$ cat src/rtl/dmem_pkg.sv
// Shared definitions for the data-memory arbiter: funct3 size codes, FSM states, port count.
// No logic of its own; imported by dmem_lane_align and dmem_arbiter.
package dmem_pkg;
   localparam int NPORT = 2;

   localparam logic [2:0] SZ_B  = 3'd0;
   localparam logic [2:0] SZ_H  = 3'd1;
   localparam logic [2:0] SZ_W  = 3'd2;
   localparam logic [2:0] SZ_BU = 3'd4;
   localparam logic [2:0] SZ_HU = 3'd5;

   typedef enum logic {
      ST_ARB   = 1'b0,
      ST_LOCK1 = 1'b1
   } state_e;

   // 011 and 11x all decode as word accesses.
   function automatic logic is_word(input logic [2:0] sz);
      return sz[1] == SZ_W[1];
   endfunction
endpackage

$ cat src/rtl/dmem_lane_align.sv
// Byte-lane conversion: store mask/data placement and load extract/extend, plus alignment check.
// Purely combinational, zero latency; no backpressure.
// CHECK_ALIGN=1 flags halfwords with a[0]=1 and words with a[1:0]!=0.
module dmem_lane_align
   import dmem_pkg::*;
#(
   parameter bit CHECK_ALIGN = 1'b0
) (
   input  logic [2:0]  size_i,
   input  logic [1:0]  off_i,
   input  logic [31:0] wdata_i,
   input  logic [31:0] rdata_i,
   output logic [3:0]  wmask_o,
   output logic [31:0] wdata_o,
   output logic [31:0] rdata_o,
   output logic        misalign_o
);
   logic [7:0]  rd_b;
   logic [15:0] rd_h;
   logic        sext;

   always_comb begin
      wmask_o    = 4'hF;
      wdata_o    = wdata_i;
      rdata_o    = rdata_i;
      misalign_o = 1'b0;
      sext       = !((size_i == SZ_BU) || (size_i == SZ_HU));
      case (off_i)
         2'd0:    rd_b = rdata_i[7:0];
         2'd1:    rd_b = rdata_i[15:8];
         2'd2:    rd_b = rdata_i[23:16];
         default: rd_b = rdata_i[31:24];
      endcase
      rd_h = off_i[1] ? rdata_i[31:16] : rdata_i[15:0];

      if (size_i[1:0] == SZ_B[1:0]) begin
         wmask_o = 4'b0001 << off_i;
         wdata_o = {4{wdata_i[7:0]}};
         rdata_o = {{24{sext & rd_b[7]}}, rd_b};
      end else if (size_i[1:0] == SZ_H[1:0]) begin
         wmask_o    = 4'b0011 << {off_i[1], 1'b0};
         wdata_o    = {2{wdata_i[15:0]}};
         rdata_o    = {{16{sext & rd_h[15]}}, rd_h};
         misalign_o = CHECK_ALIGN && off_i[0];
      end else if (is_word(size_i)) begin
         misalign_o = CHECK_ALIGN && (off_i != 2'b00);
      end
   end
endmodule

$ cat src/rtl/dmem_arbiter.sv
// Round-robin arbiter sharing a single-port data memory between LSU (port 0) and debug/DMA (port 1).
// Grant is combinational in the access cycle; response (valid/rdata/err) is registered, one cycle later.
// Losing port stalls by holding its request; DMEM_MISALIGN_TRAP_EN turns misaligned accesses into errors.
module dmem_arbiter
   import dmem_pkg::*;
#(
   parameter int AW = 32,
   parameter int DW = 32
) (
   input  logic                       clk,
   input  logic                       rst,
   input  logic [NPORT-1:0]           req_i,
   input  logic [NPORT-1:0]           we_i,
   input  logic [NPORT-1:0][2:0]      size_i,
   input  logic [NPORT-1:0][AW-1:0]   addr_i,
   input  logic [NPORT-1:0][DW-1:0]   wdata_i,
   input  logic                       lock_i,
   output logic [NPORT-1:0]           gnt_o,
   output logic [NPORT-1:0]           rsp_valid_o,
   output logic [DW-1:0]              rsp_rdata_o,
   output logic                       rsp_err_o,
   output logic [AW-1:0]              mem_a_o,
   output logic [DW-1:0]              mem_wd_o,
   output logic                       mem_we_o,
   output logic [3:0]                 mem_wmask_o,
   input  logic [DW-1:0]              mem_rd_i
);
`ifdef DMEM_MISALIGN_TRAP_EN
   localparam bit TRAP_EN = 1'b1;
`else
   localparam bit TRAP_EN = 1'b0;
`endif

   state_e           state_q;
   logic             last_q;
   logic [NPORT-1:0] rsp_valid_q;
   logic [DW-1:0]    rsp_rdata_q;
   logic [DW-1:0]    rsp_rdata_d;
   logic             rsp_err_q;

   logic [NPORT-1:0] gnt;
   logic             sel;
   logic             access;
   logic             misalign;
   logic             wr;
   logic [3:0]       lane_mask;
   logic [DW-1:0]    load_data;

   // While locked, port 1 owns the bus and port 0 never wins.
   always_comb begin
      gnt = '0;
      if (state_q == ST_LOCK1) begin
         gnt = {req_i[1], 1'b0};
      end else begin
         case (req_i)
            2'b01:   gnt = 2'b01;
            2'b10:   gnt = 2'b10;
            2'b11:   gnt = last_q ? 2'b01 : 2'b10;
            default: gnt = 2'b00;
         endcase
      end
   end

   assign sel    = gnt[1];
   assign access = |gnt;

   dmem_lane_align #(
      .CHECK_ALIGN(TRAP_EN)
   ) u_align (
      .size_i    (size_i[sel]),
      .off_i     (addr_i[sel][1:0]),
      .wdata_i   (wdata_i[sel]),
      .rdata_i   (mem_rd_i),
      .wmask_o   (lane_mask),
      .wdata_o   (mem_wd_o),
      .rdata_o   (load_data),
      .misalign_o(misalign)
   );

   assign wr          = access & we_i[sel] & ~misalign;
   assign mem_we_o    = wr;
   assign mem_wmask_o = wr ? lane_mask : 4'h0;
   assign mem_a_o     = {addr_i[sel][AW-1:2], 2'b00};

   assign rsp_rdata_d = (access && !we_i[sel] && !misalign) ? load_data : '0;

   always_ff @(posedge clk) begin
      if (rst) begin
         state_q     <= ST_ARB;
         last_q      <= 1'b1;
         rsp_valid_q <= '0;
         rsp_rdata_q <= '0;
         rsp_err_q   <= 1'b0;
      end else begin
         rsp_valid_q <= gnt;
         rsp_rdata_q <= rsp_rdata_d;
         rsp_err_q   <= access & misalign;
         if (access) last_q <= sel;
         case (state_q)
            ST_ARB:   if (gnt[1] && lock_i) state_q <= ST_LOCK1;
            ST_LOCK1: if (!lock_i) state_q <= ST_ARB;
            default:  state_q <= ST_ARB;
         endcase
      end
   end

   assign gnt_o       = gnt;
   assign rsp_valid_o = rsp_valid_q;
   assign rsp_rdata_o = rsp_rdata_q;
   assign rsp_err_o   = rsp_err_q;
endmodule

$ cat config.mk
export PLATFORM = asap7
export DESIGN_NAME = dmem_arbiter
export DESIGN_NICKNAME = d
export VERILOG_FILES = /design/src/rtl/dmem_pkg.sv /design/src/rtl/dmem_lane_align.sv /design/src/rtl/dmem_arbiter.sv
export SDC_FILE = /design/constraint.sdc
export NUM_CORES = 1
export LEC_CHECK = 0
export ABC_AREA = 1
export BUFFER_PORTS_ARGS = -buffer_cell BUFx2_ASAP7_75t_R
export CAP_MARGIN = 20
export CORE_ASPECT_RATIO = 1.2
export CORE_UTILIZATION = 40
export CORNER = TC
export CTS_CLUSTER_DIAMETER = 10
export DETAILED_ROUTE_END_ITERATION = 6
export GPL_TIMING_DRIVEN = 0
export PLACE_DENSITY = 0.73
export SLEW_MARGIN = 20
export SYNTH_ARGS = -nofsm -noshare
export SYNTH_HDL_FRONTEND = slang
export SYNTH_SLANG_ARGS = --single-unit
$ cat constraint.sdc
# times in ps, capacitances in fF
create_clock -name clk -period 500 [get_ports clk]
set_clock_uncertainty 10 [all_clocks]
set_input_delay 100 -clock clk [delete_from_list [all_inputs] [get_ports clk]]
set_output_delay 100 -clock clk [all_outputs]
set_load 2 [all_outputs]
[Word level (Yosys, flattened, before mapping)]
Cells that the tools add are included.
Storage, ports and cells
  output and inout bits: 106
  bits in registers: 36
  word-level logic and storage cells: 52
  bits of input ports: 173
Cells by class
  reductions and logical operators: 9
  equality and inequality tests: 8
  shifts and indexed selects: 2
  muxes and demuxes: 23
  magnitude comparators: 1
  bitwise logic cells: 5
Operators by type and width (number)
  two-way mux 32 bit: 8
  case mux 8 bit (3 select lines): 1
  two-way mux 16 bit: 1
  two-way mux 4 bit: 3
  equality test 2 x 1 -> 1 bit (second input constant): 3
  equality test 2 bit (second input constant): 3
  equality test 3 bit (second input constant): 2
  two-way mux 3 bit: 2
  case mux 2 bit (3 select lines): 1
  zero test 2 bit: 2
  two-way mux 1 bit: 4
  two-way mux 2 bit: 2
  OR reduction 2 bit: 2
  << shifter 1 x 2 -> 4 bit (first input constant): 1
  << shifter 2 x 2 -> 4 bit (first input constant): 1
  bitwise AND 1 bit: 3
  logical AND 1 bit: 2
  zero test 1 bit: 2
  < comparator 1 x 2 -> 1 bit (second input constant): 1
  inverter 1 bit: 2
  case mux 1 bit (2 select lines): 1
  logical OR 1 bit: 1

[Logic depth before layout (Yosys ltp)]
Gate-level depths: netlist of run 1.
  depth after elaboration: 11
  mapped depth: 12
  mapped depth without buffers: 9

[Modules after synthesis]
A second synthesis of run 1 with hierarchy kept.
Second synthesis, totals
  cell total of the unflattened synthesis: 568
  area, all modules: 57.256 µm²
Modules (own cells, without submodules)
  dmem_arbiter: sequential area each 10.789 µm², instances 1, cells an instance 326, area an instance 32.936 µm²
  dmem_lane_align: sequential area each 0.000 µm², instances 1, cells an instance 242, area an instance 24.319 µm²

[Worst setup path after synthesis of run 1]
No wires, ideal clock.
  path type: input to output
  start point: input port req_i[0]
  end point: output port mem_wd_o[25]
  slack: 41.2 ps
  buffers on the path: 2
  data required time: 390.0 ps
  arrival time: 348.8 ps
  stages: 10
  cell sequence: NAND2x1 OAI21x1 BUFx6f NAND2x1 OAI21x1 NAND2x2 INVx2 BUFx4f AND2x2 OR3x1
Between the ends
  cells in the longest elaborated chain, start to end: 8
  elaborated cells between the ends (all ways): 13
  classes of those cells: eq/ne: 4; mux: 8; reduce/logical: 1
RTL lines
  start, declared: RTL line dmem_arbiter.sv:12  | input logic [NPORT-1:0] req_i,
  equality test 2 bit / equality test 2 x 1 -> 1 bit (equally long branches): RTL line dmem_arbiter.sv:55  | case (req_i)
  case mux 2 bit (3 select lines) *: RTL line dmem_arbiter.sv:55
  two-way mux 2 bit *: RTL line dmem_arbiter.sv:52  | if (state_q == ST_LOCK1) begin
  two-way mux 3 bit (not written as such) (2 in a row): RTL line dmem_arbiter.sv:70  | .size_i (size_i[sel]),
  equality test 2 x 1 -> 1 bit: RTL line dmem_lane_align.sv:40  | end else if (size_i[1:0] == SZ_H[1:0]) begin
  two-way mux 32 bit: RTL line dmem_lane_align.sv:40
  two-way mux 32 bit *: RTL line dmem_lane_align.sv:36  | if (size_i[1:0] == SZ_B[1:0]) begin
  end, declared: RTL line dmem_arbiter.sv:23  | output logic [DW-1:0] mem_wd_o,
Every way passes the cells marked *; elsewhere a longest branch is shown, timed or not. The select of a mux whose other input is x is not followed.

[Final worst setup path of run 1]
  start point: register state_q
  end point: output port mem_wd_o[26]
Between the ends
  cells in the longest elaborated chain, start to end: 6
  elaborated cells between the ends (all ways): 9
  classes of those cells: eq/ne: 1; mux: 7; reduce/logical: 1
RTL lines
  start, declared: RTL line dmem_arbiter.sv:34  | state_e state_q;
  start signal, assigned: RTL line dmem_arbiter.sv:89  | state_q <= ST_ARB;
  start signal, assigned: RTL line dmem_arbiter.sv:100  | ST_ARB: if (gnt[1] && lock_i) state_q <= ST_LOCK1;
  start signal, assigned: RTL line dmem_arbiter.sv:101  | ST_LOCK1: if (!lock_i) state_q <= ST_ARB;
  two-way mux 2 bit *: RTL line dmem_arbiter.sv:52
  two-way mux 3 bit (not written as such) (2 in a row): RTL line dmem_arbiter.sv:70
  equality test 2 x 1 -> 1 bit: RTL line dmem_lane_align.sv:40
  two-way mux 32 bit: RTL line dmem_lane_align.sv:40
  two-way mux 32 bit *: RTL line dmem_lane_align.sv:36
Marked as above.

==> load_flow_metrics.sql, run 1 <==
INSERT INTO impl_metrics (metric_group, metric, value, unit) VALUES
('die', 'start_util', '40.9', '%'),
('yosys', 'ys_seq_area_share', '18.9', '%'),
('setup_path', 'timing.critical_path.cells', 'NAND2x1, OAI21x1, BUFx6f, BUFx6f, BUFx4f, BUFx4f, OR2x2, OA211x2, OR3x1, BUFx2', ''),
('placed_design', 'place.port_buffers', '275', ''),
('setup_path', 'critical_path_cell_count', '10', ''),
('yosys', 'cell_types_occupying_the_most_area_after_synthesis', 'DFFHQNx1 19%, AOI21x1 15%, AND2x2 15%, AO21x1 11%, NAND2x1 10%', ''),
('setup_path', 'setup.worst_path.class', 'reg2out', ''),
('cells_and_area', 'area_delta_synth_final', '44.7', '%'),
('power_and_ir_drop', 'vdd_ir_drop_max', '3.51', 'mV'),
('drt', 'detail_route.drc_violations', '0', ''),
('clocking', 'clk_latency', '56', 'ps'),
('setup_path', 'critical-path-top-delay-family', 'buffers and inverters', ''),
('clocking', 'root_buffer', 'BUFx4', ''),
('drt', 'firstDrtPassIters', '4', ''),
('drt', 'routed_wirelength', '1880', 'µm'),
('drt', 'dr_total_vias', '5603', ''),
('setup_path', 'worstReg2RegStart', 'state_q$_SDFF_PP0_', ''),
('cells_and_area', 'multi_input_comb_area', '38.8', 'µm²'),
('timing', 'worst_slew_pin_tran', '127', 'ps'),
('drt', 'route.detailed.wl_per_inst', '2.04', 'µm'),
('setup_path', 'critPathRequiredTime', '390', 'ps'),
('timing', 'max_clock_freq', '2060', 'MHz'),
('yosys', 'synth-seq-cells', '36', ''),
('drt', 'detailedRoute.firstIterationViolations', '98', ''),
('setup_path', 'critical_path_buf_inv_count', '5', ''),
('drt', 'wl_m2', '529', 'µm'),
('die', 'die_span_x', '12.8', 'µm'),
('timing', 'fin_worst_hold_slack', '46.1', 'ps'),
('die', 'core_area', '136', 'µm²'),
('die', 'dieHeight', '14.9', 'µm'),
('hold_path', 'hold_path_class', 'in2reg', ''),
('yosys', 'ys_types', '23', ''),
('clocking', 'cts-buffers-inserted', '5', ''),
('setup_path', 'internal_reg_to_reg_setup_slack', '119', 'ps'),
('clocking', 'cts_tree', 'done', ''),
('timing', 'finalCritPeriodShare', '97.0', '%'),
('power_and_ir_drop', 'total_power', '372', 'µW'),
('timing', 'setup_violations', '0', ''),
('drt', 'post_drt_via_cell_ratio', '6.08', ''),
('cells_and_area', 'final-seq-area', '10.5', 'µm²'),
('drt', 'detailroute.wirelength.m3', '891', 'µm'),
('yosys', 'netlist.top_cell.by_area', 'DFFHQNx1', ''),
('die', 'pin_count', '279', ''),
('placed_design', 'routabilityCongestion', '0.648', ''),
('cells_and_area', 'final_util', '59.2', '%'),
('cells_and_area', 'final_common_cell', 'BUFx2', ''),
('yosys', 'post-synth-top-area-fraction', '18.9', '%'),
('cells_and_area', 'drive_above_1_share', '53.8', '%'),
('setup_path', 'worst_path_max_delay_cell', 'DFFHQNx1', ''),
('hold_path', 'timing.hold.worst.start', 'rst', ''),
('power_and_ir_drop', 'powerDensity', '4630', 'nW/µm²'),
('timing', 'drv_slew', '0', ''),
('die', 'fp.dieArea', '190', 'µm²'),
('yosys', 'synthesis.instances', '540', ''),
('outcome', 'status', 'finished, final reports clean', ''),
('setup_path', 'crit_path_end_kind', 'primary output', ''),
('hold_path', 'hold-path-cell-count', '2', ''),
('timing', 'timing.final.crit_period', '485', 'ps'),
('cells_and_area', 'number_of_inserted_diodes', '0', ''),
('hold_path', 'min_to', 'rsp_valid_o[1]$_SDFF_PP0_', ''),
('die', 'rows', '47', ''),
('timing', 'worst_slew_margin_rel', '60.5', '%'),
('yosys', 'synth-warning-count', '1', ''),
('cells_and_area', 'finish.net_count', '999', ''),
('cells_and_area', 'n_fill_cell', '806', ''),
('global_route', 'globalRouteOverflowTotal', '0', ''),
('clocking', 'clock_sink_count', '36', ''),
('setup_path', 'timing.critical_path.fanout_max', '10', ''),
('power_and_ir_drop', 'power.static_leakage', '0.0693', 'µW'),
('global_route', 'grt_pass1_wl', '2890', 'µm'),
('setup_path', 'worst_ep_arrival_time', '375', 'ps');
-- logic make-up after synthesis --
| kind of cell | after synthesis | share of synthesized area (%) |
|---|---|---|
| AO/OA/AOI/OAI | 182 | 34.3 |
| flip-flops | 36 | 18.9 |
| AND/OR/NAND/NOR | 214 | 35.2 |
| other | 1 | 0.0788 |
| buffers and inverters | 107 | 11.5 |
-- worst max path at each step --
stage | start | end | slack [ps]
2_1_floorplan | req_i[0] | mem_wd_o[25] | 41
3_3_place_gp | req_i[0] | mem_wmask_o[3] | -30
3_5_place_dp | req_i[0] | mem_wmask_o[2] | -34
4_1_cts | state_q$_SDFF_PP0_ | mem_wd_o[28] | 2
5_1_grt | state_q$_SDFF_PP0_ | mem_wd_o[28] | -0.7
6_report | state_q$_SDFF_PP0_ | mem_wd_o[26] | 15
-- stage by stage --
step / cells / setup WS, ps / instance area (µm²) / setup TNS [ps]
3_5_place_dp: 911 / -33.8 / 78.4 / -242
4_1_cts: 922 / 1.86 / 80.0 / 0
2_1_floorplan: 542 / 41.2 / 55.6 / 0
3_3_place_gp: 911 / -29.5 / 78.4 / -219
6_report: 921 / 14.9 / 80.3 / 0
5_1_grt: 921 / -0.712 / 80.3 / -0.712
-- timing repair --
| action | 4_1_cts | 5_1_grt |
|---|---|---|
| setup endpoints to repair | 22 | 46 |
| cloned | 0 | 0 |
| hold buffers | 0 | 0 |
| pin swaps | 2 | 0 |
| resized for setup | 4 | 15 |
| setup buffers | 4 | 0 |
-- flip-flops by register name, indices dropped and copies added, names as in the netlist --
signal / flops
last_q: 1
rsp_rdata_o: 32
state_q: 1
rsp_valid_o: 2
-- final cells by class --
| class | instances | share of cell area, % |
|---|---|---|
| multi-input combinational | 396 | 48.3 |
| timing repair buffer | 279 | 25.4 |
| sequential | 36 | 13.1 |
| buffer | 37 | 4.41 |
| inverter | 68 | 3.74 |
| tap | 94 | 3.41 |
| clock buffer | 7 | 1.43 |
| tie | 3 | 0.163 |
| clock inverter | 1 | 0.0907 |
-- power by group --
group | leakage [µW] | internal [µW] | switching [µW]
logic | 0.0596 | 95.1 | 107
registers | 0.00799 | 91.4 | 1.42
clock network | 0.00170 | 47.1 | 30.0
-- per-layer routing --
layer,global-route usage [%],share of wire (%),vias up
M7,0,0,-
M5,5.71,7.6,0
M4,7.86,17,133
M1,-,-,2306
M2,20.0,28,2702
M6,0,0,0
M3,24.5,47,462
-- synth_stat cells (all sizes together) --
cell and count:
NAND2 67, AND2 94, OR3 17, OA211 9, TIELO 1, DFFHQN 36, AO21 73, NAND3 7
INV 68, AND4 6, BUF 39, OAI21 24, AOI21 73, OR2 8, OA21 3, NOR2 15
-- worst register-to-register path, stage by stage, from the launching register on --
cell and delay [ps]:
DFFHQNx1 61, NAND2x1 21, OAI21x1 14, BUFx6f 26, BUFx6f 27, OAI21x1 37, NAND2x1 45, AOI21x1 61
BUFx6f 39, AOI21x1 16, AOI21x1 13
No activity file was read; power rests on OpenSTA's default activity.
==> inputs of run 2 (changes only) <==
--- a/config.mk
+++ b/config.mk
@@ -9,12 +9,12 @@
 export BUFFER_PORTS_ARGS = -buffer_cell BUFx2_ASAP7_75t_R
 export CAP_MARGIN = 20
 export CORE_ASPECT_RATIO = 1.2
-export CORE_UTILIZATION = 40
+export CORE_UTILIZATION = 30
 export CORNER = TC
 export CTS_CLUSTER_DIAMETER = 10
 export DETAILED_ROUTE_END_ITERATION = 6
 export GPL_TIMING_DRIVEN = 0
-export PLACE_DENSITY = 0.73
+export PLACE_DENSITY = 0.58
 export SLEW_MARGIN = 20
 export SYNTH_ARGS = -nofsm -noshare
 export SYNTH_HDL_FRONTEND = slang
==> run 2 against run 1 <==
  * Via count barely moved
  * Core utilization fell by 15 points
  * Clock-buffer cell count did not move
  * Die area rose by 28%
  * First-iteration DRC count fell by 58%
  * Sequential power barely moved
  * Flip-flop and latch count did not move
  * Fmax rose by 0.43%
  * Clock power fell by 25%
  * Largest power group unchanged
==> load_flow_metrics.sql, run 2 (synthesis gave the netlist of run 1 again) <==
INSERT INTO impl_metrics (metric_group, metric, value, unit) VALUES
('outcome', 'status', 'finished, final reports clean', ''),
('drt', 'wl_m4', '357', 'µm'),
('placed_design', 'placed_area', '78.8', 'µm²'),
('setup_path', 'crit_path_end_kind', 'primary output', ''),
('timing', 'setup_violations', '0', ''),
('power_and_ir_drop', 'power.static_leakage', '0.0687', 'µW'),
('timing', 'max_clock_freq', '2070', 'MHz'),
('setup_path', 'worst-r2r-cell-count', '10', ''),
('setup_path', 'internal_reg_to_reg_setup_slack', '126', 'ps'),
('die', 'start_util', '30.8', '%'),
('drt', 'detailroute.wirelength.m3', '910', 'µm'),
('power_and_ir_drop', 'vdd_ir_drop_max', '1.10', 'mV'),
('clocking', 'root_buffer', 'BUFx4', ''),
('drt', 'detail_route.drc_violations', '0', ''),
('global_route', 'pin_count_of_the_biggest_net_entering_global_routing', '20', ''),
('timing', 'worst_slew_pin_tran', '131', 'ps'),
('clocking', 'cts-buffers-inserted', '5', ''),
('drt', 'routed_wirelength', '2000', 'µm'),
('clocking', 'clock_sink_count', '36', ''),
('timing', 'drv_slew', '0', ''),
('placed_design', 'pre_cts_ws', '-41.8', 'ps'),
('power_and_ir_drop', 'powerDensity', '4400', 'nW/µm²'),
('drt', 'detailedRoute.firstIterationViolations', '41', ''),
('timing', 'finalCritPeriodShare', '96.6', '%'),
('drt', 'firstDrtPassIters', '4', ''),
('clocking', 'h-tree-depth', '2', ''),
('global_route', 'grt_pass1_vias', '5634', ''),
('die', 'pin_count', '279', ''),
('placed_design', 'place.detailed.hpwl', '1770', 'µm'),
('cells_and_area', 'n_fill_cell', '1110', ''),
('hold_path', 'hold_path_class', 'reg2reg', ''),
('setup_path', 'timing.critical_path.fanout_max', '10', ''),
('die', 'die_span_x', '14.4', 'µm'),
('global_route', 'grt.total_usage', '9.89', '%'),
('placed_design', 'place.port_buffers', '275', ''),
('clocking', 'worst_setup_hold_path_clk_slew', '21', 'ps'),
('drt', 'drtAntennaViolNets', '0', ''),
('placed_design', 'routabilityCongestion', '0.617', ''),
('cells_and_area', 'finish.net_count', '998', ''),
('die', 'rows', '54', ''),
('drt', 'route.detailed.wl_per_inst', '2.14', 'µm'),
('cells_and_area', 'largest_register_ff_count', '32', ''),
('die', 'fp.dieArea', '244', 'µm²'),
('hold_path', 'hold-path-cell-count', '1', ''),
('setup_path', 'worst_ep_arrival_time', '373', 'ps'),
('hold_path', 'min_to', 'last_q$_SDFFE_PP1P_', ''),
('setup_path', 'worstReg2RegStart', 'state_q$_SDFF_PP0_', ''),
('drt', 'dr_total_vias', '5600', ''),
('clocking', 'ctsLongestPathBuffers', '2', ''),
('setup_path', 'critPathLaunchType', 'flip-flop', ''),
('clocking', 'clk_latency', '55', 'ps'),
('clocking', 'cts_tree', 'done', ''),
('cells_and_area', 'final_util', '44.6', '%'),
('cells_and_area', 'final_common_cell', 'BUFx2', ''),
('timing', 'worst_slew_margin_rel', '59.0', '%'),
('drt', 'wl_m2', '618', 'µm'),
('timing', 'number_of_hold_slack_violations_in_the_final_timing_report', '0', ''),
('timing', 'timing.final.crit_period', '483', 'ps'),
('job', 'timing.max_cap.violations', '0', ''),
('global_route', 'globalRouteOverflowTotal', '0', ''),
('hold_path', 'timing.hold.worst.start', 'last_q$_SDFFE_PP1P_', ''),
('cells_and_area', 'layout.cells.most_common_list', '297 x BUFx2, 94 x AND2x2, 73 x AOI21x1, 73 x AO21x1, 67 x INVx1', ''),
('setup_path', 'setup.worst_path.class', 'reg2out', ''),
('cells_and_area', 'number_of_inserted_diodes', '0', ''),
('timing', 'unrepaired_setup_endpoints_after_global_routing', 'false', ''),
('die', 'dieHeight', '16.9', 'µm'),
('timing', 'final_critical_path_setup_slack', '17.0', 'ps'),
('global_route', 'grt_pass1_wl', '2980', 'µm'),
('die', 'core_area', '180', 'µm²'),
('setup_path', 'critPathRequiredTime', '390', 'ps'),
('cells_and_area', 'area_delta_synth_final', '44.8', '%'),
('drt', 'post_drt_via_cell_ratio', '6.00', ''),
('setup_path', 'regToRegEndpoint', 'rsp_rdata_o[17]$_SDFF_PP0_', ''),
('cells_and_area', 'drive_above_1_share', '53.8', '%'),
('cells_and_area', 'postLayoutCellArea', '80.4', 'µm²'),
('clocking', 'cts_hold_buffers', '0', '');
==> run 2: worst max-delay path, cell delays in order, from the launching register on <==
cell and delay [ps]:
DFFHQNx1 62, NAND2x1 15, OAI21x1 16, BUFx6f 27, BUFx12f 23, OAI21x1 22, NAND2x2 21, INVx3 16
BUFx4f 32, AO21x1 33, AOI21x1 17, BUFx2 26
==> run 2: power breakdown <==
part	leakage, µW	switching, µW	internal [µW]	total, µW
logic	0.0597	108	95.3	203
clock network	0.00105	28.5	29.2	57.7
registers	0.00799	1.42	91.4	92.8
total	0.0687	138	216	354
==> run 2: final cells by class <==
type                    instances  area [µm²]  share of cell area [%]
clock inverters                 1      0.0729                  0.0907
flip-flops and latches         36        10.5                    13.1
multi-input cells             396        38.8                    48.3
plain buffers                  37        3.66                    4.55
clock buffers                   7       0.787                   0.979
repair buffers                278        20.3                    25.3
inverters                      68        3.00                    3.74
well taps                     108        3.15                    3.92
tie cells                       3       0.131                   0.163
==> run 2: worst max-delay path by stage <==
stage	startpoint	to	slack (ps)	cells past startpoint
global placement	req_i[0]	mem_wd_o[28]	-44	12
floorplan	req_i[0]	mem_wd_o[25]	41	10
CTS	state_q$_SDFF_PP0_	mem_wmask_o[1]	1	8
detailed placement	req_i[0]	mem_wd_o[28]	-42	12
finish	state_q$_SDFF_PP0_	mem_wmask_o[2]	17	11
global route	state_q$_SDFF_PP0_	mem_wd_o[22]	1	8
==> run 2: metrics by stage <==
stage | TNS [ps] | total power, µW | std cells | hold WS, ps
after floorplan | 0 | 228 | 542 | 46.0
after global placement | -316 | 298 | 925 | 47.4
after detailed placement | -307 | 298 | 925 | 48.0
after CTS | 0 | 355 | 935 | 47.0
after global routing | 0 | 368 | 934 | 45.2
final | 0 | 354 | 934 | 48.1
==> run 2: per-layer routing <==
layer / vias to the layer above / part of all wire [%] / GRT usage [%]
M7: - / 0 / 0
M6: 0 / 0 / 0
M5: 0 / 5.5 / 3.40
M4: 104 / 18 / 8.25
M3: 457 / 46 / 20.0
M2: 2735 / 31 / 17.0
M1: 2304 / - / -
==> run 2: repair_timing <==
action | CTS | global route
setup buffers | 3 | 0
pin swaps | 2 | 3
endpoints found under the setup margin | 41 | 36
gates resized for setup | 6 | 14
==> inputs of run 3 (changes only) <==
--- a/config.mk
+++ b/config.mk
@@ -15,7 +15,9 @@
 export DETAILED_ROUTE_END_ITERATION = 6
 export GPL_TIMING_DRIVEN = 0
 export PLACE_DENSITY = 0.58
+export REMOVE_ABC_BUFFERS = 1
 export SLEW_MARGIN = 20
 export SYNTH_ARGS = -nofsm -noshare
 export SYNTH_HDL_FRONTEND = slang
 export SYNTH_SLANG_ARGS = --single-unit
+export TNS_END_PERCENT = 50
==> constraint.sdc (replaced) <==
# times in ps, capacitances in fF
create_clock -name clk -period 450 [get_ports clk]
set_clock_uncertainty 10 [all_clocks]
set_input_delay 90 -clock clk [delete_from_list [all_inputs] [get_ports clk]]
set_output_delay 90 -clock clk [all_outputs]
set_load 2 [all_outputs]
==> run 3 against run 2 <==
  * The run now ends with setup timing unresolved
  * Clock-buffer cell count is the same
  * Combinational power grew 23%
  * Wire length shrank 3.0%
==> load_flow_metrics.sql, run 3 (synthesis gave the netlist of run 1 again) <==
INSERT INTO impl_metrics (metric_group, metric, value, unit) VALUES
('setup_path', 'critical-path-top-delay-family', 'buffers and inverters', ''),
('die', 'dieHeight', '16.9', 'µm'),
('clocking', 'root_buffer', 'BUFx4', ''),
('cells_and_area', 'postLayoutCellArea', '85.2', 'µm²'),
('drt', 'drtAntennaViolNets', '0', ''),
('setup_path', 'setup.worst_path.class', 'reg2out', ''),
('placed_design', 'place.port_buffers', '275', ''),
('die', 'die_span_x', '14.4', 'µm'),
('global_route', 'globalRouteOverflowTotal', '0', ''),
('setup_path', 'worst_path_max_delay_cell', 'DFFHQNx1', ''),
('clocking', 'h-tree-depth', '2', ''),
('timing', 'number_of_hold_slack_violations_in_the_final_timing_report', '0', ''),
('power_and_ir_drop', 'p_comb_share', '60.5', '%'),
('setup_path', 'critPathMostFrequentCell', 'BUFx12f', ''),
('power_and_ir_drop', 'seqPwrFrac', '25.0', '%'),
('clocking', 'worst_setup_hold_path_clk_slew', '22', 'ps'),
('global_route', 'pin_count_of_the_biggest_net_entering_global_routing', '19', ''),
('power_and_ir_drop', 'internal_power', '253', 'µW'),
('die', 'fp.dieArea', '244', 'µm²'),
('drt', 'detail_route.drc_violations', '0', ''),
('timing', 'setup_violations', '28', ''),
('cells_and_area', 'drive_above_1_share', '55.7', '%'),
('cells_and_area', 'final_common_cell', 'BUFx2', ''),
('outcome', 'failed_checks', 'setup timing', ''),
('timing', 'timing.final.crit_period', '473', 'ps'),
('setup_path', 'critical_path_buf_inv_count', '5', ''),
('clocking', 'cts_tree', 'done', ''),
('timing', 'drv_slew', '0', ''),
('setup_path', 'critPathLaunchType', 'flip-flop', ''),
('power_and_ir_drop', 'total_switching_power', '159', 'µW'),
('setup_path', 'worstReg2RegStart', 'state_q$_SDFF_PP0_', ''),
('placed_design', 'place.detailed.hpwl', '1500', 'µm'),
('global_route', 'grt_pass1_vias', '5747', ''),
('timing', 'fin_worst_hold_slack', '35.1', 'ps'),
('timing', 'final_critical_path_setup_slack', '-23.3', 'ps'),
('clocking', 'ctsLongestPathBuffers', '2', ''),
('setup_path', 'timing.critical_path.fanout_max', '14', ''),
('cells_and_area', 'area_delta_synth_final', '53.5', '%'),
('timing', 'finalCritPeriodShare', '105', '%'),
('setup_path', 'internal_reg_to_reg_setup_slack', '12', 'ps'),
('die', 'rows', '54', ''),
('drt', 'route.detailed.wl_per_inst', '2.03', 'µm'),
('die', 'core_area', '180', 'µm²'),
('clocking', 'cts-buffers-inserted', '5', ''),
('drt', 'dr_total_vias', '5732', ''),
('power_and_ir_drop', 'powerDensity', '4840', 'nW/µm²'),
('timing', 'max_clock_freq', '2110', 'MHz'),
('cells_and_area', 'final_util', '47.3', '%'),
('timing', 'setup-tns-final', '-395', 'ps'),
('outcome', 'status', 'finished with violations', ''),
('placed_design', 'placed_area', '77.8', 'µm²'),
('cells_and_area', 'layout.cells.most_common_list', '255 x BUFx2, 87 x AND2x2, 73 x AOI21x1', ''),
('setup_path', 'critPathRequiredTime', '350', 'ps'),
('job', 'timing.max_cap.violations', '0', ''),
('die', 'start_util', '30.8', '%'),
('timing', 'worst_slew_margin_rel', '53.4', '%'),
('drt', 'post_drt_via_cell_ratio', '6.00', ''),
('cells_and_area', 'finish.net_count', '1021', ''),
('clocking', 'cts_hold_buffers', '0', ''),
('clocking', 'clk_latency', '57', 'ps'),
('timing', 'worst_slew_pin_tran', '149', 'ps'),
('setup_path', 'regToRegEndpoint', 'rsp_rdata_o[22]$_SDFF_PP0_', ''),
('drt', 'detailedRoute.firstIterationViolations', '64', ''),
('hold_path', 'hold_path_class', 'in2reg', ''),
('cells_and_area', 'number_of_inserted_diodes', '0', ''),
('hold_path', 'min_to', 'rsp_valid_o[1]$_SDFF_PP0_', ''),
('cells_and_area', 'largest_register_ff_count', '32', ''),
('global_route', 'grt.total_usage', '9.52', '%'),
('setup_path', 'crit_path_end_kind', 'primary output', ''),
('timing', 'unrepaired_setup_endpoints_after_global_routing', 'true', ''),
('power_and_ir_drop', 'power.share.clock', '14.5', '%'),
('global_route', 'grt_pass1_wl', '2930', 'µm'),
('power_and_ir_drop', 'power.static_leakage', '0.0765', 'µW'),
('power_and_ir_drop', 'vdd_ir_drop_max', '1.06', 'mV'),
('power_and_ir_drop', 'power.switching_fraction', '38.7', '%'),
('drt', 'firstDrtPassIters', '4', ''),
('drt', 'routed_wirelength', '1940', 'µm'),
('setup_path', 'worst-r2r-cell-count', '11', ''),
('setup_path', 'cpPeakStageDelay', '60', 'ps'),
('setup_path', 'worst_ep_arrival_time', '373', 'ps'),
('hold_path', 'hold-path-cell-count', '2', ''),
('placed_design', 'routabilityCongestion', '0.587', ''),
('die', 'pin_count', '279', ''),
('clocking', 'clock_sink_count', '36', ''),
('setup_path', 'timing.critical_path.cells', 'NAND2x1, OAI21x1, BUFx12f, BUFx12f, NAND2x1, OAI21x1, BUFx6f, BUFx12f, OA211x2, OR3x1, BUFx3', ''),
('hold_path', 'timing.hold.worst.start', 'rst', '');
run 3: changes by cell type in the layout (fill, tap and decap cells not counted), sizes merged:
cell	change
NOR2	+1
INV	+1
NAND2	+1
BUF	+18
NAND3	+1
run 3: worst reg2reg max path, stage by stage (launching register included):
cell and delay (ps):
DFFHQNx1 60, NAND2x1 20, OAI21x1 24, BUFx3 28, BUFx4 30, BUFx3 22
OAI21x1 37, NAND2x1 52, AOI21x1 72, BUFx6f 41, AOI21x1 18, AOI21x1 13
run 3: per-layer routing:
layer | wire (µm) | up-vias | global-route usage (%)
M7 | 0 | - | 0
M6 | 0 | 0 | 0
M5 | 117 | 2 | 3.47
M4 | 313 | 108 | 6.78
M3 | 894 | 429 | 19.7
M2 | 610 | 2841 | 16.7
M1 | - | 2352 | -
run 3: how the worst max path moves through the flow:
| stage | slack (ps) | cells past startpoint | from | to |
|---|---|---|---|---|
| after CTS | -23 | 12 | state_q$_SDFF_PP0_ | mem_wd_o[29] |
| final | -23 | 11 | state_q$_SDFF_PP0_ | mem_wd_o[27] |
| after global placement | -534 | 9 | req_i[0] | mem_wd_o[27] |
| after floorplan | -316 | 7 | req_i[0] | mem_wd_o[26] |
| after global routing | -35 | 11 | state_q$_SDFF_PP0_ | mem_wd_o[27] |
| after detailed placement | -260 | 13 | req_i[0] | mem_wd_o[27] |
run 3: what timing repair did:
item / 4_1_cts / 5_1_grt
pin swaps: 17 / 2
setup buffers: 38 / 2
gates resized for setup: 53 / 4
gates cloned: 6 / 0
endpoints found under the setup margin: 60 / 30
run 3: cell type report:
cell class | instances | area, µm²
well taps | 108 | 3.15
repair inverters | 2 | 0.175
clock buffers | 7 | 0.744
repair buffers | 333 | 27.4
fillers | 1010 | 95.1
multi-input cells | 399 | 40.1
flip-flops and latches | 36 | 10.5
tie cells | 3 | 0.131
inverters | 68 | 3.05
run 3: per-stage QoR:
stage / power (µW) / instances / worst slack, ps
2_1_floorplan: 247 / 503 / -316
3_3_place_gp: 324 / 886 / -534
3_5_place_dp: 328 / 902 / -260
4_1_cts: 412 / 953 / -23.3
5_1_grt: 427 / 956 / -35.4
6_report: 412 / 956 / -23.3
run 3: power groups by stage:
stage | logic, µW | clock network (µW) | registers (µW)
4_1_cts | 249 | 60.4 | 103
3_5_place_dp | 220 | 0 | 107
3_3_place_gp | 217 | 0 | 107
2_1_floorplan | 140 | 0 | 107
5_1_grt | 261 | 63.2 | 103
6_report | 249 | 59.6 | 103
